===== src/rtl/predictor_trainer_pkg.sv =====
// Shared types and constants for the branch predictor training path.
package predictor_trainer_pkg;

    typedef logic [31:0] addr_t;
    typedef logic [31:0] ins_t;
    typedef logic [1:0]  bht_cnt_t;

    // Table index starts above the 4-byte instruction offset bits.
    localparam int       BHT_IDX_LSB  = 2;

    localparam bht_cnt_t CNT_WEAK_NT  = 2'b01;
    localparam bht_cnt_t CNT_STRONG_T = 2'b11;
    localparam addr_t    INST_LEN     = 32'd4;

endpackage


===== src/rtl/predictor_trainer_if.sv =====
// Commit, redirect, query and statistics bundle between ROB/IF and the trainer.
interface predictor_trainer_if;
    import predictor_trainer_pkg::*;

    addr_t query_pc;
    logic  query_taken;

    logic  commit_valid;
    addr_t commit_pc;
    logic  commit_is_branch;
    logic  commit_taken;
    addr_t commit_target;
    logic  commit_pred_taken;

    logic  redirect_valid;
    addr_t redirect_pc;

    logic [31:0] stat_branch_cnt;
    logic [31:0] stat_miss_cnt;

    modport slave (
        input  query_pc, commit_valid, commit_pc, commit_is_branch,
               commit_taken, commit_target, commit_pred_taken,
        output query_taken, redirect_valid, redirect_pc,
               stat_branch_cnt, stat_miss_cnt
    );

    modport master (
        output query_pc, commit_valid, commit_pc, commit_is_branch,
               commit_taken, commit_target, commit_pred_taken,
        input  query_taken, redirect_valid, redirect_pc,
               stat_branch_cnt, stat_miss_cnt
    );

endinterface


===== src/rtl/predictor_trainer_bht_sat_update.sv =====
// Combinational next-state function for a 2-bit saturating direction counter.
module bht_sat_update
    import predictor_trainer_pkg::*;
(
    input  bht_cnt_t cnt,
    input  logic     taken,
    output bht_cnt_t cnt_next
);

    always_comb begin
        // NOTE: default assignment first so no path through the block leaves cnt_next unassigned (no latch).
        cnt_next = cnt;
        if (taken) begin
            if (cnt != CNT_STRONG_T) cnt_next = cnt + 2'd1;
        end else begin
            if (cnt != 2'b00) cnt_next = cnt - 2'd1;
        end
    end

endmodule


===== src/rtl/predictor_trainer.sv =====
// Commit-side branch resolution: trains the 2-bit BHT, raises redirects on
// mispredicts and serves the fetch-time direction lookup with write forwarding.
module predictor_trainer
    import predictor_trainer_pkg::*;
#(
    parameter int       BHT_IDX_WIDTH = 6,
    parameter bht_cnt_t CNT_INIT      = CNT_WEAK_NT
) (
    input  logic               clk,
    input  logic               rst,
    input  logic               rdy,
    predictor_trainer_if.slave bus
);

    localparam int BHT_ENTRIES = 1 << BHT_IDX_WIDTH;

    bht_cnt_t bht [BHT_ENTRIES];

    logic                     upd_valid;
    logic [BHT_IDX_WIDTH-1:0] upd_idx;
    logic                     upd_taken;

    logic [BHT_IDX_WIDTH-1:0] query_idx;
    logic [BHT_IDX_WIDTH-1:0] commit_idx;
    bht_cnt_t                 upd_cnt_next;
    bht_cnt_t                 fwd_cnt_next;
    logic                     accept_branch;
    logic                     mispredict;

    assign query_idx     = bus.query_pc[BHT_IDX_LSB +: BHT_IDX_WIDTH];
    assign commit_idx    = bus.commit_pc[BHT_IDX_LSB +: BHT_IDX_WIDTH];
    assign accept_branch = bus.commit_valid && bus.commit_is_branch;
    assign mispredict    = accept_branch && (bus.commit_taken != bus.commit_pred_taken);

    bht_sat_update u_upd_sat (
        .cnt      (bht[upd_idx]),
        .taken    (upd_taken),
        .cnt_next (upd_cnt_next)
    );

    // Same function on the query entry; only used when the query hits the pending update.
    bht_sat_update u_fwd_sat (
        .cnt      (bht[query_idx]),
        .taken    (upd_taken),
        .cnt_next (fwd_cnt_next)
    );

    assign bus.query_taken = (upd_valid && (query_idx == upd_idx)) ? fwd_cnt_next[1]
                                                                   : bht[query_idx][1];

    // Stage 1: capture the training request and resolve the redirect.
    always_ff @(posedge clk or posedge rst) begin
        if (rst) begin
            upd_valid           <= 1'b0;
            upd_idx             <= '0;
            upd_taken           <= 1'b0;
            bus.redirect_valid  <= 1'b0;
            bus.redirect_pc     <= '0;
            bus.stat_branch_cnt <= '0;
            bus.stat_miss_cnt   <= '0;
        end else if (rdy) begin
            // NOTE: non-blocking assignments for all sequential state so every register samples pre-edge values.
            upd_valid <= accept_branch;
            if (accept_branch) begin
                upd_idx             <= commit_idx;
                upd_taken           <= bus.commit_taken;
                bus.stat_branch_cnt <= bus.stat_branch_cnt + 32'd1;
            end
            bus.redirect_valid <= mispredict;
            if (mispredict) begin
                bus.redirect_pc   <= bus.commit_taken ? bus.commit_target
                                                      : bus.commit_pc + INST_LEN;
                bus.stat_miss_cnt <= bus.stat_miss_cnt + 32'd1;
            end
        end
    end

    // Stage 2: read-modify-write of the counter one cycle after the commit.
    always_ff @(posedge clk or posedge rst) begin
        if (rst) begin
            // NOTE: the table is built from flops rather than RAM because every entry must return to CNT_INIT on async reset.
            for (int i = 0; i < BHT_ENTRIES; i++) bht[i] <= CNT_INIT;
        end else if (rdy && upd_valid) begin
            bht[upd_idx] <= upd_cnt_next;
        end
    end

endmodule


===== src/flat_wrapper.sv =====
// flat-port wrapper written by rule: the top's interface ports become plain ports
module predictor_trainer_flat import predictor_trainer_pkg::*;
#(
    parameter int       BHT_IDX_WIDTH = 6,
    parameter bht_cnt_t CNT_INIT      = CNT_WEAK_NT
)
  (clk, rst, rdy, bus_query_pc, bus_commit_valid, bus_commit_pc, bus_commit_is_branch, bus_commit_taken, bus_commit_target, bus_commit_pred_taken, bus_query_taken, bus_redirect_valid, bus_redirect_pc, bus_stat_branch_cnt, bus_stat_miss_cnt);
  predictor_trainer_if bus_i ();
  input  logic clk;
  input  logic rst;
  input  logic rdy;
  input wire logic [$bits(bus_i.query_pc)-1:0] bus_query_pc;
  input wire logic [$bits(bus_i.commit_valid)-1:0] bus_commit_valid;
  input wire logic [$bits(bus_i.commit_pc)-1:0] bus_commit_pc;
  input wire logic [$bits(bus_i.commit_is_branch)-1:0] bus_commit_is_branch;
  input wire logic [$bits(bus_i.commit_taken)-1:0] bus_commit_taken;
  input wire logic [$bits(bus_i.commit_target)-1:0] bus_commit_target;
  input wire logic [$bits(bus_i.commit_pred_taken)-1:0] bus_commit_pred_taken;
  output wire logic [$bits(bus_i.query_taken)-1:0] bus_query_taken;
  output wire logic [$bits(bus_i.redirect_valid)-1:0] bus_redirect_valid;
  output wire logic [$bits(bus_i.redirect_pc)-1:0] bus_redirect_pc;
  output wire logic [$bits(bus_i.stat_branch_cnt)-1:0] bus_stat_branch_cnt;
  output wire logic [$bits(bus_i.stat_miss_cnt)-1:0] bus_stat_miss_cnt;
  assign bus_i.query_pc = bus_query_pc;
  assign bus_i.commit_valid = bus_commit_valid;
  assign bus_i.commit_pc = bus_commit_pc;
  assign bus_i.commit_is_branch = bus_commit_is_branch;
  assign bus_i.commit_taken = bus_commit_taken;
  assign bus_i.commit_target = bus_commit_target;
  assign bus_i.commit_pred_taken = bus_commit_pred_taken;
  assign bus_query_taken = bus_i.query_taken;
  assign bus_redirect_valid = bus_i.redirect_valid;
  assign bus_redirect_pc = bus_i.redirect_pc;
  assign bus_stat_branch_cnt = bus_i.stat_branch_cnt;
  assign bus_stat_miss_cnt = bus_i.stat_miss_cnt;
  predictor_trainer #(.BHT_IDX_WIDTH(BHT_IDX_WIDTH), .CNT_INIT(CNT_INIT)) u_core (.clk(clk), .rst(rst), .rdy(rdy), .bus(bus_i));
endmodule

===== config.mk =====
export PLATFORM = ihp-sg13g2
export DESIGN_NAME = predictor_trainer_flat
export DESIGN_NICKNAME = d
export VERILOG_FILES = /design/src/rtl/predictor_trainer_pkg.sv /design/src/rtl/predictor_trainer_if.sv /design/src/rtl/predictor_trainer_bht_sat_update.sv /design/src/rtl/predictor_trainer.sv /design/src/flat_wrapper.sv
export SDC_FILE = /design/constraint.sdc
export NUM_CORES = 1
export LEC_CHECK = 0
export ABC_CLOCK_PERIOD_IN_PS = 14020
export BUFFER_PORTS_ARGS = -buffer_cell sg13g2_buf_2
export CAP_MARGIN = 10
export CORE_ASPECT_RATIO = 1.4
export CORE_MARGIN = 20
export CORE_UTILIZATION = 55
export DETAILED_ROUTE_END_ITERATION = 8
export PLACE_DENSITY_LB_ADDON = 0.2
export SETUP_SLACK_MARGIN = 0.4
export SLEW_MARGIN = 20
export SYNTH_ARGS = -nofsm -noshare
export SYNTH_HDL_FRONTEND = slang
export SYNTH_SLANG_ARGS = --single-unit

===== constraint.sdc =====
create_clock -name clk -period 14.02 [get_ports clk]
set_clock_uncertainty 0.2 [all_clocks]
set_input_delay 1.402 -clock clk [delete_from_list [all_inputs] [get_ports clk]]
set_output_delay 1.402 -clock clk [all_outputs]
set_load 0.05 [all_outputs]

==> out/qor.yml <==
status: "completed"
dp_cells: 2088
syn2layout_area_growth_pct: 9.61
gr-total-overflow: 0
wirelength_um: 69100
cp_slowest_cell: "buf_1"
cp_max_fo: 8
tapCellCount: 0
ant_nets: 0
antenna_cells: 0
ctsHoldBuffers: 0
core_area_um2: 51100
drt_iter0_markers: 1105
drv_fanout: 0
pin_count: 201
grt_pass1_vias: 14726
netlist_instances: 1911
tns_ns: 0
cts_setup_buffers: 0
route.detailed.drc: 0
r2r_slack_ns: 10.46
slowest_delay_ns: 0.32
synth_flop_cell: "dfrbpq_1"
worst_slew_pin_slew_ns: 0.660
insertion_delay_ns: 0.31
root_buffer: "buf_8"
numCtsBuffers: 39
clockPowerShare_pct: 26.5
ys_seq_elements: 233
grtUsageTotal_pct: 12.2
via_per_inst: 7.24
antenna_found_initial: 0
dr_total_vias: 15426
r2r_end: "u_core.bht[64]$_DFFE_PP1P_"
fin_crit_sh_pct: 35.9
p_seq_share_pct: 50.8
finalPower_mw: 2.22
worstSetupStartpointType: "primary input"
p_leak_nw: 1380
yosys_warnings: 1
place_congestion: 0.565
die_w_um: 234
wl_per_cell_um: 32.4
syn-num-nets: 2014
dp_slack_ns: 9.01
grt_pass1_wl_um: 105000
hold_depth: 1
reg2reg_depth: 15
numPortBuffers: 174
initial_utilization_pct: 56.5
placementRows: 70
stdcell_count: 2131
grt_max_degree: 9
worstSetupPathType: "in -> out"
drive_gt1_share_pct: 10.6
synth_cell_types: 35
drv_slew: 0
slew_headroom_pct: 73.7
yosys.area.top_type_share_pct: 39.6
min_to: "u_core.bus.stat_miss_cnt[31]$_DFFE_PP0P_"
synthTopCellsByArea: "dfrbpq_1 40%, nor2_1 8.1%, mux4_1 6.6%"
hold_viol_final: 0
clock_sinks: 233
avgSynthCellArea_um2: 15.1
setup_ws_ns: 8.98
p_per_area_nw_per_um2: 70.3
setup_viol: 0
power.switching_mw: 0.600
power_frac_comb_pct: 22.7
h-tree-depth: 3
endpoint_kind: "output port"
crit_path_cell_trace: "buf_2 > buf_1 > buf_1 > mux4_1 > mux2_1 > mux4_1 > nor2_1 > nor3_1 > o21ai_1 > nand4_1 > buf_2"
drt_first_pass_iters: 5
cts.path.max_buffers: 3
sw_frac_of_total_pct: 27.0
yosysMostFrequentCell: "nor2_1"
ir_drop_mv: 0.939
rsz0062_at_grt: "no"
yosysTopAreaCell: "dfrbpq_1"
die_h_um: 311
nets: 2232
period_needed_ns: 5.04
fillCellCount: 2668
dieArea_um2: 72600
p_int_mw: 1.62
cts_tree: "built"
yosysSeqAreaShare_pct: 39.6
worst_r2r_startpoint: "u_core.upd_idx[0]$_DFFE_PP0P_"
cts_resized: 0
min_from: "u_core.bus.stat_miss_cnt[31]$_DFFE_PP0P_"
hp-class: "reg -> reg"
synth_common_cells: "322 x nor2_1, 233 x dfrbpq_1, 210 x nand2_1, 204 x nor3_1, 115 x buf_1"
clock.fmax_mhz: 198
drv_cap: 0
path_clk_slew_ns: 0.02
synth.cell_area_um2: 28800
finish.utilization_pct: 61.9
crit_required_ns: 12.42
dp_hpwl_um: 53600
crit_arrival_ns: 3.44
[metrics by stage]
step / area, µm² / hold slack (ns)
5_1_grt: 31600 / 0.101
3_3_place_gp: 29900 / 0.0710
3_5_place_dp: 29900 / 0.0681
2_1_floorplan: 28800 / 0.0812
6_report: 31600 / 0.0784
4_1_cts: 31600 / 0.0776
[worst max-delay path: cells and delay by family]
| kind | cells | cell delay [ns] |
|---|---|---|
| buffers and inverters | 4 | 0.89 |
| multiplexers | 3 | 0.68 |
| AND/OR/NAND/NOR | 3 | 0.41 |
| AO/OA/AOI/OAI | 1 | 0.06 |
[worst max path at each step]
stage                                           end  slack (ns)            start  cells after the start
after CTS                           bus_query_taken        9.01  bus_query_pc[4]                     11
after global routing                bus_query_taken        8.90  bus_query_pc[4]                     11
after detailed placement            bus_query_taken        9.01  bus_query_pc[4]                     11
final                               bus_query_taken        8.98  bus_query_pc[4]                     11
after global placement              bus_query_taken        9.02  bus_query_pc[4]                     11
after floorplan           u_core.bht[0]$_DFFE_PP1P_        8.27              rst                      1
[kinds of logic after synthesis]
kind of cell / Yosys count / synth area share, %
simple gates: 1065 / 31.8
buf+inv: 255 / 8.11
flops: 233 / 39.6
compound gates: 172 / 6.57
xor+xnor: 98 / 4.93
mux: 88 / 9.00
[per-layer routing]
metal / up-vias / wire (µm) / GRT usage, %
Metal5: - / 54 / 0
Metal4: 11 / 6690 / 1.34
Metal3: 890 / 28500 / 17.7
Metal2: 7149 / 33800 / 31.5
Metal1: 7376 / - / -
[power groups by stage]
stage	clock network [mW]	registers, mW	logic [mW]
after global placement	0	1.13	0.488
after detailed placement	0	1.13	0.496
final	0.588	1.13	0.506
after CTS	0.591	1.13	0.497
after floorplan	0	1.17	0.328
after global routing	0.613	1.14	0.541
[sequential cells by signal (all words and copies together) (netlist names)]
signal,cells
u_core.upd_idx,6
u_core.bus.stat_branch_cnt,32
u_core.bus.stat_miss_cnt,32
u_core.bht,128
u_core.bus.redirect_pc,32
u_core.bus.redirect_valid,1
u_core.upd_taken,1
u_core.upd_valid,1
[cell usage in the layout, fill, tap and decap left out, types with 2 or more instances in the layout]
cell type  instances
nand3b_1           9
buf_8              9
inv_1             32
or3_1              2
nor2_2             4
mux2_1            38
nor2_1           322
and2_1            28
nor3_1           204
xor2_1            36
a221oi_1          49
a21oi_1           27
nand4_1           37
buf_2            174
nor4_2             3
dfrbpq_1         233
nor4_1           114
nand2b_1          17
mux4_1            50
buf_1            226
nand2_1          210
and3_1            18
buf_16            33
or2_1              7
nor2b_1           13
and4_1             8
nand3_1           67
xnor2_1           62
o21ai_1           63
a22oi_1           28
a21o_1             5
[layout make-up]
type	count	area, µm²	share of cell area, %
Clock inverter	1	5.44	0.0172
Sequential cell	233	11400	36.1
Timing Repair Buffer	400	3220	10.2
Multi-Input combinational cell	1423	15100	47.7
Clock buffer	42	1710	5.41
Inverter	32	176	0.557
No activity file was read; power rests on OpenSTA's default activity.
